[src/rtl/operand_fetch_stage.sv]
// Operand fetch stage: drives register file read addresses, resolves RAW
// hazards by forwarding from EX and WB, stalls on load-use, and presents
// registered operands to execute.
//
// Handshake: a transfer happens on a rising edge where valid & ready are both
// high. On the input side the decoder must keep its instruction stable while
// in_ready is low. On the output side out_* stay stable while out_valid is
// high and out_ready is low. A flush in the same cycle as an input transfer
// discards that instruction; the decoder still sees it as consumed.
module operand_fetch_stage #(
  parameter int NUM_DOMAINS = 1,
  localparam int W = NUM_DOMAINS * 8
) (
  input  logic         clk,
  input  logic         reset,
  input  logic         in_valid,
  output logic         in_ready,
  input  logic [4:0]   in_opcode,
  input  logic [2:0]   in_rs1,
  input  logic [2:0]   in_rs2,
  input  logic [2:0]   in_rd,
  input  logic [W-1:0] in_imm,
  input  logic         in_use_imm,
  output logic [2:0]   rf_rd_addr1,
  output logic [2:0]   rf_rd_addr2,
  input  logic [W-1:0] rf_rd_data1,
  input  logic [W-1:0] rf_rd_data2,
  input  logic         ex_fwd_en,
  input  logic [2:0]   ex_fwd_addr,
  input  logic [W-1:0] ex_fwd_data,
  input  logic         ex_is_load,
  input  logic         wb_wr_en,
  input  logic [2:0]   wb_wr_addr,
  input  logic [W-1:0] wb_wr_data,
  input  logic         flush,
  output logic         out_valid,
  input  logic         out_ready,
  output logic [4:0]   out_opcode,
  output logic [2:0]   out_rd,
  output logic [W-1:0] out_op_a,
  output logic [W-1:0] out_op_b,
  output logic         hazard_stall,
  output logic [7:0]   stall_count
);

  logic         r_out_valid;
  logic [4:0]   r_out_opcode;
  logic [2:0]   r_out_rd;
  logic [W-1:0] r_out_op_a;
  logic [W-1:0] r_out_op_b;
  logic [7:0]   r_stall_count;

  logic         w_ex_hit_a;
  logic         w_ex_hit_b;
  logic         w_wb_hit_a;
  logic         w_wb_hit_b;
  logic [W-1:0] w_op_a;
  logic [W-1:0] w_op_b;
  logic         w_hazard;
  logic         w_in_ready;
  logic         w_capture;

  // Register file is read in the capture cycle, straight from the decoder.
  assign rf_rd_addr1 = in_rs1;
  assign rf_rd_addr2 = in_rs2;

  // EX forwarding is only usable when the EX result is not a pending load.
  assign w_ex_hit_a = ex_fwd_en & (ex_fwd_addr == in_rs1) & ~ex_is_load;
  assign w_ex_hit_b = ex_fwd_en & (ex_fwd_addr == in_rs2) & ~ex_is_load;
  // WB bypass covers the write that the register file only commits at the edge.
  assign w_wb_hit_a = wb_wr_en & (wb_wr_addr == in_rs1);
  assign w_wb_hit_b = wb_wr_en & (wb_wr_addr == in_rs2);

  // Operand selection: EX beats WB beats the register file; immediate wins for B.
  always_comb begin
    w_op_a = rf_rd_data1;
    if (w_ex_hit_a)      w_op_a = ex_fwd_data;
    else if (w_wb_hit_a) w_op_a = wb_wr_data;

    w_op_b = rf_rd_data2;
    if (in_use_imm)      w_op_b = in_imm;
    else if (w_ex_hit_b) w_op_b = ex_fwd_data;
    else if (w_wb_hit_b) w_op_b = wb_wr_data;
  end

  // A load in EX whose destination feeds this instruction cannot be forwarded yet.
  assign w_hazard = in_valid & ex_fwd_en & ex_is_load &
                    ((ex_fwd_addr == in_rs1) | (~in_use_imm & (ex_fwd_addr == in_rs2)));

  assign w_in_ready = (~r_out_valid | out_ready) & ~w_hazard & ~reset;
  assign w_capture  = in_valid & w_in_ready & ~flush;

  // Output register: flush beats capture, capture beats drain, otherwise hold.
  always_ff @(posedge clk) begin
    if (reset) begin
      r_out_valid   <= 1'b0;
      r_out_opcode  <= '0;
      r_out_rd      <= '0;
      r_out_op_a    <= '0;
      r_out_op_b    <= '0;
      r_stall_count <= '0;
    end else begin
      if (w_hazard && (r_stall_count != 8'hFF)) begin
        r_stall_count <= r_stall_count + 8'd1;
      end
      if (flush) begin
        r_out_valid <= 1'b0;
      end else if (w_capture) begin
        r_out_valid  <= 1'b1;
        r_out_opcode <= in_opcode;
        r_out_rd     <= in_rd;
        r_out_op_a   <= w_op_a;
        r_out_op_b   <= w_op_b;
      end else if (r_out_valid && out_ready) begin
        r_out_valid <= 1'b0;
      end
    end
  end

  assign in_ready     = w_in_ready;
  assign hazard_stall = w_hazard;
  assign out_valid    = r_out_valid;
  assign out_opcode   = r_out_opcode;
  assign out_rd       = r_out_rd;
  assign out_op_a     = r_out_op_a;
  assign out_op_b     = r_out_op_b;
  assign stall_count  = r_stall_count;

endmodule
[config.mk]
export PLATFORM = asap7
export DESIGN_NAME = operand_fetch_stage
export DESIGN_NICKNAME = d
export VERILOG_FILES = /design/src/rtl/operand_fetch_stage.sv
export SDC_FILE = /design/constraint.sdc
export NUM_CORES = 1
export LEC_CHECK = 0
export BUFFER_PORTS_ARGS = -buffer_cell BUFx4_ASAP7_75t_R
export CAP_MARGIN = 10
export CORE_MARGIN = 1
export CORE_UTILIZATION = 35
export CORNER = BC
export CTS_CLUSTER_SIZE = 24
export DETAILED_ROUTE_END_ITERATION = 12
export GPL_ROUTABILITY_DRIVEN = 0
export PLACE_DENSITY_LB_ADDON = 0.05
export SYNTH_ARGS = -nofsm -noshare
export SYNTH_HDL_FRONTEND = slang
export SYNTH_SLANG_ARGS = --single-unit
[constraint.sdc]
# times in ps, capacitances in fF
create_clock -name clk -period 191 [get_ports clk]
set_input_delay 9.55 -clock clk [delete_from_list [all_inputs] [get_ports clk]]
set_output_delay 9.55 -clock clk [all_outputs]
set_load 2 [all_outputs]
; Word-level counts from Yosys, hierarchy flattened
; Cells that the tools add are included.
[totals]
output_inout_bits = 41
input_bits = 69
wordCells = 46
reg_bits = 33
[classes]
n_addsub = 1
eq_ne = 5
mux = 7
n_reduce_logical = 5
n_bitwise = 22
[op_table]
columns = operator, count
row1 = $mux 8, 5
row2 = $and 1x1->1, 14
row3 = $eq 3x3->1, 4
row4 = $add 8x1->8 const B, 1
row5 = $ne 8x8->1 const B, 1
row6 = $not 1->1, 6
row7 = $logic_and 1x1->1, 2
row8 = $mux 1, 2
row9 = $or 1x1->1, 2
row10 = $reduce_and 2->1, 1
row11 = $reduce_bool 2->1, 1
row12 = $reduce_or 2->1, 1

; Depth between registers and ports, before layout
; Gate-level depths: netlist of run 1.
[depth]
depth_word = 10
mapped_depth = 7
depth_no_buf = 5

; Worst setup path after synthesis of run 1
; No wires, ideal clock.
[synth_path]
kind = reg-to-reg
from = reg r_stall_count[3], in the netlist stall_count[3]
to = reg r_stall_count[1], in the netlist stall_count[1]
path_stages_with_launch = 6
path_slack_ps = 5.5
arrival_ps = 170.4
setup_time_ps = 15.1
path_cell_list = DFFHQNx1 -> OR5x1 -> OA21x2 -> OA211x2 -> XNOR2x2 -> AND2x2
[synth_between]
elab_chain_len = 2
[synth_rtl]
columns = item, line
row1 = from (decl), 51  ; logic [7:0] r_stall_count;
row2 = from (signal assigned), 104  ; r_stall_count <= r_stall_count + 8'd1;
row3 = $ne 8x8->1, 103  ; if (w_hazard && (r_stall_count != 8'hFF)) begin
row4 = $logic_and 1x1->1, 103
; No other way between the ends.
; A chain may end at the register's enable or synchronous reset.

; Worst setup path in the final report of run 1
[layout_path]
from = reg r_out_valid, in the netlist out_valid
to = out in_ready
[layout_between]
elab_chain_len = 4
[layout_rtl]
columns = item, line
row1 = from (decl), 46  ; logic r_out_valid;
row2 = from (signal assigned), 96  ; r_out_valid <= 1'b0;
row3 = from (signal assigned), 107  ; r_out_valid <= 1'b0;
row4 = from (signal assigned), 109  ; r_out_valid <= 1'b1;
row5 = $not 1->1, 90  ; assign w_in_ready = (~r_out_valid | out_ready) & ~w_hazard & ~reset;
row6 = $or 1x1->1, 90
row7 = $and 1x1->1 (2 in a row), 90
row8 = to (decl), 17  ; output logic in_ready,
; No other way between the ends.

==> results of run 1 <==
-- layer usage --
| layer | vias to the layer above | global-route usage | routed length (um) |
|---|---|---|---|
| M3 | 206 | 0.139 | 368 |
| M2 | 1465 | 0.179 | 350 |
| M5 | 0 | 0.0304 | 51 |
| M1 | 1211 | - | - |
| M6 | 0 | 0 | 0 |
| M7 | - | 0 | 0 |
| M4 | 53 | 0.0441 | 119 |
-- logic make-up after synthesis --
| family | after synthesis | synth area share |
|---|---|---|
| compound gates | 68 | 0.260 |
| xor+xnor | 18 | 0.0884 |
| buf+inv | 75 | 0.118 |
| flops | 33 | 0.290 |
| simple gates | 86 | 0.243 |
-- through the flow --
step	util	setup WS, ps	instance area (um2)	hold slack, ps
6_report	0.527	9.68	48.2	1.72
5_1_grt	0.527	3.15	48.2	1.03
4_1_cts	0.527	8.91	48.1	0.276
3_5_place_dp	0.511	10.6	46.7	33.8
3_3_place_gp	0.511	12.2	46.7	33.0
2_1_floorplan	-	5.53	33.1	15.2
-- worst max path at each step --
stage / cells past startpoint / end / start / slack (ps)
after global placement: 7 / out_op_b[3] / in_rs2[0] / 12
final: 5 / in_ready / out_valid / 10
after floorplan: 5 / stall_count[1] / stall_count[3] / 6
after global routing: 5 / in_ready / out_valid / 3
after CTS: 5 / in_ready / out_valid / 9
after detailed placement: 7 / out_op_b[2] / in_rs2[1] / 11
-- cell usage in the layout, fill, tap and decap left out, drive strengths merged, types with 3 or more instances in the layout --
cell,count
BUF,147
INV,56
DFFHQN,33
AND3,23
NOR2,20
AO21,19
NAND2,17
AO221,16
XNOR2,12
AND4,11
OA211,10
AOI21,9
AOI221,8
XOR2,6
AND2,3
OR4,3
OR3,3
-- synth_stat cells, drive strengths merged --
library cell  instances  area share
NOR3                  2      0.0097
AOI211                2       0.011
AND2                  3      0.0079
AND5                  2      0.0070
NOR2                 20       0.053
OR5                   2      0.0070
NAND2                17       0.047
AO221                16       0.070
AOI221                8       0.049
OR3                   3      0.0079
OA21                  2      0.0062
AOI21                 9       0.032
AO21                 19       0.050
OAI21                 2      0.0070
XOR2                  6       0.029
AND3                 23       0.061
BUF                  20       0.045
AND4                 11       0.034
OA211                10       0.035
INV                  55       0.073
XNOR2                12       0.059
OR4                   3      0.0092
DFFHQN               33        0.29
-- cell type report --
cell class	instances	area, um2	area share
multi-input combinational	172	19.6	0.407
timing repair buffer	140	13.9	0.288
sequential	33	9.62	0.200
inverter	55	2.42	0.0502
tap	70	2.04	0.0424
clock buffer	7	0.554	0.0115
clock inverter	1	0.0729	0.00151
-- state kept, by name, indices dropped and copies added, names as in the netlist --
name         cells
out_opcode       5
out_valid        1
stall_count      8
out_op_b         8
out_rd           3
out_op_a         8
-- worst max-delay path, delay by kind of cell (launching register included) --
family | cells | cell delay (ps)
AO/OA/AOI/OAI | 1 | 18
buffers and inverters | 2 | 38
flip-flops | 1 | 44
AND/OR/NAND/NOR | 2 | 32
-- report_power, final --
group | internal, mW | switching, mW
combinational | 0.127 | 0.0888
clock | 0.0574 | 0.0955
sequential | 0.275 | 0.00884
total | 0.459 | 0.193
-- what timing repair did --
item	in CTS	in global routing
hold buffers	9	1
setup endpoints to repair	1	0
hold endpoints to repair	9	1
gates resized for setup	0	0
setup buffers	1	0
==> out/summary.md, run 1 <==
The endpoint identified for the worst register-to-register timing path is out_op_b[3]. During placement, the flow inserted port buffers numbering 109. The startpoint identified for the worst register-to-register timing path is out_valid. The cell area that synthesis handed to floorplanning was 33.1 um2. The final clock period utilization by the worst path was 0.949. The run gives 0.0795 as the global router's overall resource usage.

The CTS buffer count is 5, and the vertical die dimension is 11.7 um. The minimum period implied by the final worst setup slack is 181 ps. Setup violations remaining at the end of the flow were counted as 0.

The share of cells above drive strength 1 is 0.441. The final-report hold violation count was 0; the reported leakage power was 31.8 nW. STA classifies the critical path startpoint as a flip-flop. In the final design database the tool counted 476 nets.

0 antenna diodes ended up in the layout. For the pin with the worst max-slew slack, the measured transition is 76.7 ps. The delay of the slowest cell on the worst path works out to 44 ps. The worst register-to-register path has a setup slack of 19 ps. The tools report the number of I/O pins as 110. The overall overflow remaining after global route was 0.

The worst-case clock skew is 2.11 ps. The worst min-delay path class is in -> reg. The beginning of the worst hold path was flush.

Dividing total power by cell area gives a power density of 13,500 nW/um2. Before antenna repair, the detailed router went through 4 iterations. Final routed wire length divided by cell count: 1.86 um. The setup path with the least slack is of type reg -> out. The core region is 91.3 um2. Summed over all failing endpoints, the final setup total negative slack is 0 ps. The number of pins exceeding their max-slew limit in the final report came out at 0.

The worst-case IR drop observed on VDD is 0.00389 V. Synthesis handed over a netlist of 280 instances. The highest-delay cell along the critical path was DFFHQNx1_ASAP7_75t_R. Register area share after synthesis: 0.290. The number of cell instances on the worst register-to-register path works out to 6.

TritonCTS built the clock tree. After legalization and detailed placement, the total HPWL measured 684 um. The die is 11.7 um wide. The clock tree synthesis step divided the H-tree into 2 levels. The initial core utilization is 0.363. The cell sitting at the root of the clock tree is a BUFx2_ASAP7_75t_R. The count of warnings emitted by yosys is 1, and the power after layout is 0.653 mW. Max-cap violations in this run came to 0. The required time reported for the critical path endpoint is 181 ps. After detailed placement, the design holds a cell count of 458. The logs give 0 for the remaining number of nets flagged by the antenna check after routing and 1390 um for the first-pass GRT wire length.

STA puts the critical path data arrival time at 172 ps. The tools report the final instance count without filler cells as 478. The via count of the first global-routing pass is 2,961.

The maximum clock insertion buffer count is 2, and the count of unique library cells instantiated by Yosys is 27. The synthesized design contains 33 register bits. After clock tree synthesis, the clock-pin slew on the worst setup and hold paths is 23 ps. Derived from the worst setup path, the maximum achievable clock frequency is 5520 MHz. For this run, design rule violations remaining after detail routing come to 0.

The logs give 890 um for the detailed-route wire length and 0.760 for the max-slew headroom at the worst pin. Setup repair after global routing left no endpoint under its margin. The floorplan step defined a die boundary enclosing 138 um2.

The via-per-instance ratio came out at 6.14. The maximum number of pins on one net before global-route repair was 28. The run finished with clean final reports. The cell depth of the worst min-delay path works out to 4. Walking the worst path, the cells encountered are NOR2x1, AOI211x1, BUFx6f, AND2x2, BUFx4.

The largest fanout on the critical path is 13, and the count of fill cells added during filler insertion is 538. The run gives 66 as the first-iteration detailed-routing DRC count. The total number of vias is 2,935, and the net count after synthesis is 349. The cell row count came out at 35.

Relative to the synthesized area, the layout overhead comes to 45.4%. The clock insertion delay at the later pin of the skew report was 38 ps. The clock net sink count was 33.

The element type at the critical path end is a primary output. The worst hold path terminates at out_valid. The synthesized area per cell is 0.118 um2.
(Power assumes the default switching activity.)
==> run 2: changes to the inputs <==
- clock period: 191 -> 225 ps (I/O delays scaled with it)
==> run 2 against run 1 <==
  * Global-route usage decreased by 0.20 points
  * Worst hold slack better by 5.0 ps
  * Final cell count decreased by 3.1%
  * Critical endpoint unchanged
  * Largest cell class unchanged
  * Largest power group unchanged
  * Highest routed layer unchanged
==> out/summary.md, run 2 (synthesis results as in run 1) <==
Between clock sinks in the finished design, the worst skew comes to 3.45 ps. The final layout contains routed wiring with a total length of 867 um. The detailed router placed 2,845 vias in this run. The number of pins exceeding their max-slew limit in the final report came out at 0.

Leaving out fill and tap cells, the most frequent cell in the layout is BUFx4_ASAP7_75t_R. For this design the total switching power over the nets is 0.167 mW. Setup repair after global routing left no endpoint under its margin. Total of buffers placed on input and output ports: 109. The die is 11.7 um wide. For the maximum clock insertion buffer count, the log shows 2. Gates resized during post-CTS repair numbered 0.

The maximum number of pins on one net before global-route repair was 28. The tools report the area of the core as 91.3 um2. The run finished with clean final reports. For this run, design rule violations remaining after detail routing come to 0.

The tools report the post-detailed-placement cell area as 45.3 um2. The first detailed-routing pass took 4 iterations. In this run the vertical extent of the chip is 11.7 um.

For the CTS buffer count, the log shows 5. The share of cells above drive strength 1 was 0.420. The highest signal layer in the routed design was M5.

Along the worst path, the maximum fanout reaches 13. The logs give 138 um2 for the die area and 461 for the number of nets in the final layout. The worst-case IR drop observed on VDD is 0.00385 V. The via-per-instance ratio came out at 6.14. The library cells used most frequently in the layout, excluding fill and tap cells, are 109 x BUFx4_ASAP7_75t_R, 54 x INVx1_ASAP7_75t_R, 33 x DFFHQNx1_ASAP7_75t_R.

On the worst path, the slowest cell contributes a delay of 44 ps. Adding up every negative setup slack in the final design gives 0 ps. The via count of the first global-routing pass was 2,956; the placed wire-length estimate was 681 um.

The worst setup path is launched from a flip-flop. In this run the number of H-tree levels came out at 2. At the pin with the least slew margin, the transition time is 90.3 ps. The logs give 0.718 for the max-slew headroom at the worst pin and 47.1 um2 for the final instance area. After the first detailed-routing iteration, the DRC count stood at 39. The tools report the combinational power share as 0.293.

The setup violation total in the final timing report is 0, and the remaining number of nets flagged by the antenna check after routing is 0. The power share of the clock group was 0.309. TritonCTS built the clock tree. Required time reported for the critical path endpoint: 214 ps. After clock tree synthesis, the clock-pin slew on the worst setup and hold paths is 26 ps. The final clock period utilization by the worst path was 0.880; the area added between synthesis and finish was 42.0%. The run gives 10 as the number of hold buffers added after CTS.

The number of antenna diodes in the final layout is 0. STA classifies the critical path endpoint as a primary output. Summed over all cells, the static leakage comes to 30.0 nW. The minimum period implied by the final worst setup slack was 198 ps; the final-report hold violation count was 0. The path class of the tightest hold or removal check is in -> reg.

The floorplan has 35 rows. The initial core utilization was 0.363. After detailed routing, the average wire length per cell comes to 1.87 um. The critical path class is reg -> out. Counting every sink on the clock net gives 33. The signal on the critical path passes through NOR2x1, AOI211x1, BUFx3, AND2x2, BUFx4.

The number of buffers inserted by post-CTS setup repair is 0. For this run, the top clock speed supported by timing is 5050 MHz. In the detailed route, the total length drawn on M4 is 94 um.

The switching power share of the total came out at 0.275. Across the run, the number of max-cap violations was 0. For this design the top-level I/O count stands at 110. At the later pin of the worst-skew pair, clock insertion delay measures 39 ps. The M2 wire length is 354 um.

The internal power is 0.440 mW, and the first-pass GRT wire length is 1350 um. The power per cell area came out at 12,900 nW/um2. The worst path arrival time was 187 ps; the global router's overall resource usage was 0.0775. The slowest stage of the critical path is the DFFHQNx1_ASAP7_75t_R cell. The logs give 360 um for the routed length on M3 and 0.398 for the fraction of power consumed by sequential logic. For this run the aggregate overflow at the end of global routing stands at 0. CTS placed an instance of BUFx2_ASAP7_75t_R at the clock tree root.
[run 2: cell count changes in the layout (fill, tap and decap cells not counted), sizes merged]
cell	delta
BUF	-15
[run 2: worst max-delay path: cells and delay by family, from the launching register on]
kind                   cells  cell delay [ps]
buffers and inverters      2               44
AND/OR/NAND/NOR            2               33
flip-flops                 1               44
AO/OA/AOI/OAI              1               23
[run 2: stage by stage]
step	power (mW)	setup WS, ps	instances	hold slack, ps	util
after detailed placement	0.425	27.4	445	34.6	0.496
after global placement	0.425	27.2	445	34.1	0.496
final	0.606	27.0	463	6.75	0.515
after floorplan	0.346	39.5	280	16.9	-
after CTS	0.611	26.7	463	5.00	0.515
after global routing	0.625	18.1	463	5.57	0.515
[run 2: final timing paths]
kind,startpoint,end,slack [ps],cells past startpoint
setup / recovery,out_valid,in_ready,27,5
hold / removal,in_use_imm,out_op_b[4],7,3
setup reg to reg,stall_count[3],stall_count[1],37,5
hold reg to reg,out_op_b[3],out_op_b[3],44,1
[run 2: final cells by class]
type	instances	area, um2
clock buffer	7	0.919
multi-input combinational	172	19.6
tap	70	2.04
timing repair buffer	125	12.4
inverter	55	2.42
sequential	33	9.62
fill	548	44.3
clock inverter	1	0.0729
[run 2: per-layer routing]
metal / up-vias / GRT usage
M1: 1180 / -
M2: 1425 / 0.171
M3: 182 / 0.137
M4: 58 / 0.0406
M5: 0 / 0.0347
M6: 0 / 0
M7: - / 0
[run 2: power by group through the flow]
stage / logic (mW) / clock network (mW) / registers (mW)
floorplan: 0.0968 / 0 / 0.249
global placement: 0.175 / 0 / 0.250
detailed placement: 0.175 / 0 / 0.250
CTS: 0.179 / 0.190 / 0.241
global route: 0.186 / 0.197 / 0.242
finish: 0.178 / 0.187 / 0.241
==> run 3: changes to the inputs <==
- clock period: 225 -> 250 ps (I/O delays scaled with it)
==> run 3 against run 2 <==
  * Sequential power down 10%
  * Setup slack better by 23 ps
  * Register-to-register slack better by 25 ps
  * Non-clock buffer count down 2
  * Total power down 3.3%
  * Via count down 1.5%
  * Cell area up 0.25%
  * Highest routed layer unchanged
  * Sequential cell count unchanged
  * Clock power up 12%
  * Global-route usage down 0.12 points
  * Final cell count down 0.43%
==> out/summary.md, run 3 (synthesis results as in run 1) <==
The flow ran to the end, and the final reports show no timing, DRC or antenna violations. The minimum period implied by the final worst setup slack was 200 ps. The element type at the critical path end is a primary output.

In this run the power density over the cells is 12,400 nW/um2. The longest clock path from root to sink contains 2 buffers. For the worst setup path, the data required time is 238 ps. The element type at the critical path start was a flip-flop. Among all stages on the critical path, the largest delay is contributed by DFFHQNx1_ASAP7_75t_R.

Share of cells above drive strength 1: 0.417. The tools report the maximum number of pins on one net before global-route repair as 28. The min-delay analysis places its worst path in the category in -> reg.

The final cell utilization of the core is 0.517. The number of I/O pins was 110; the detailed-route wire length was 856 um. Compared with the post-synthesis result, the final layout area differs by 42.4%.

The tool flagged a number of max-cap violations equal to 0. The worst reg-to-reg setup slack came out at 62 ps. For the first-pass iteration count of the detailed router, the log shows 4. After clock tree synthesis, the setup repair step added 0 buffers. After detailed routing, the number of remaining DRC violations is 0.

Leaving out fill and tap cells, the most frequent cell in the layout is BUFx4_ASAP7_75t_R. The delay of the slowest cell on the worst path came out at 44 ps. The worst path arrival time was 188 ps; the first-iteration detailed-routing DRC count was 75.

Summed over all cells, the static leakage comes to 30.2 nW. The overall overflow remaining after global route came out at 0. The final routed wire length divided by cell count is 1.86 um. The die covers 138 um2. The initialized floorplan defines 35 standard-cell rows. The final clock period utilization by the worst path came out at 0.800. The critical path class is reg -> out. The max-slew headroom at the worst pin was 0.667; the number of H-tree levels was 2. After clock tree synthesis, the clock-pin slew on the worst setup and hold paths is 25 ps. The run gives 0 as the remaining number of nets flagged by the antenna check after routing.

Input and output buffers added on the ports amount to 109. The total number of vias was 2,801; the post-cts repair resize count was 0. After legalization and detailed placement, the total HPWL measured 681 um. For the via count of the first global-routing pass, the log shows 2,883. After detailed routing, the number of vias per cell comes to 6.08.

The logs give 3.11 ps for the worst hold slack after final layout and 33 for the clock net sink count. The number of pins exceeding their max-slew limit in the final report is 0, and the vertical die dimension is 11.7 um. The highest clock rate came out at 5000 MHz.

The CTS root buffer was BUFx2_ASAP7_75t_R. The number of antenna diodes in the final layout is 0. The library cells used most frequently in the layout, excluding fill and tap cells, are 109 x BUFx4_ASAP7_75t_R, 54 x INVx1_ASAP7_75t_R, 33 x DFFHQNx1_ASAP7_75t_R. For the setup violation total in the final timing report, the log shows 0.

The worst-case IR drop observed on VDD is 0.00407 V. The clock reaches the later pin of the worst-skew pair after 38 ps. The worst-case clock skew came out at 2.52 ps.

TritonCTS created 5 clock buffers. The count of fill cells added during filler insertion is 544, and the total negative slack is 0 ps. The critical path goes through NOR2x1, AOI211x1, BUFx3, AND2x2, BUFx4. The area of the core was 91.3 um2. The slew at the pin with the worst max-slew slack is 107 ps. The final layout contains 459 nets. The run gives 0 as the final-report hold violation count.

In this run, post-CTS hold repair placed 9 buffers. The global router's overall resource usage is 0.0763. The initial core utilization was 0.363. Setup repair after global routing left no endpoint under its margin. The first global-routing pass estimated 1330 um of wire.

TritonCTS built the clock tree. Measured along the x axis, the die boundary spans 11.7 um. Of all nets on the critical path, the largest fanout is 13.
[run 3: per-stage QoR]
| stage | instance area, um2 | cells | setup slack [ps] | power (mW) |
|---|---|---|---|---|
| 2_1_floorplan | 33.1 | 280 | 64.5 | 0.311 |
| 3_3_place_gp | 45.3 | 444 | 52.2 | 0.383 |
| 3_5_place_dp | 45.3 | 444 | 48.9 | 0.383 |
| 4_1_cts | 47.2 | 461 | 49.2 | 0.589 |
| 5_1_grt | 47.2 | 461 | 41.4 | 0.601 |
| 6_report | 47.2 | 461 | 49.9 | 0.586 |
[run 3: report_power, final]
part	internal, mW	switching [mW]	leakage [nW]	total, mW
Clock	0.134	0.0757	1.13	0.210
Sequential	0.210	0.00660	5.40	0.217
Combinational	0.0932	0.0663	23.7	0.160
[run 3: final timing paths]
check                   endpoint      startpoint  cells after the start
hold reg to reg      out_op_b[0]     out_op_b[0]                      1
setup / recovery        in_ready       out_valid                      5
setup reg to reg  stall_count[1]  stall_count[3]                      5
hold / removal         out_valid        in_valid                      3
[run 3: cell type report]
class                           instances  area (um2)  area share
Clock buffer                            8        1.27      0.0269
Inverter                               55        2.42      0.0513
Multi-Input combinational cell        172        19.6       0.416
Sequential cell                        33        9.62       0.204
Tap cell                               70        2.04      0.0433
Timing Repair Buffer                  123        12.2       0.259
[run 3: worst max-delay path: cells and delay by family (launching register included)]
kind | cells | cell delay (ps)
AOI/OAI and AO/OA | 1 | 25
and+or+nand+nor | 2 | 32
DFF | 1 | 44
buffers and inverters | 2 | 45
[run 3: per-layer routing]
metal | global-route usage | wire length (um) | up-vias | part of all wire
M7 | 0 | 0 | - | 0
M6 | 0 | 0 | 0 | 0
M5 | 0.0289 | 54 | 0 | 0.063
M4 | 0.0453 | 110 | 52 | 0.13
M3 | 0.137 | 352 | 188 | 0.41
M2 | 0.164 | 339 | 1385 | 0.40
M1 | - | - | 1176 | -
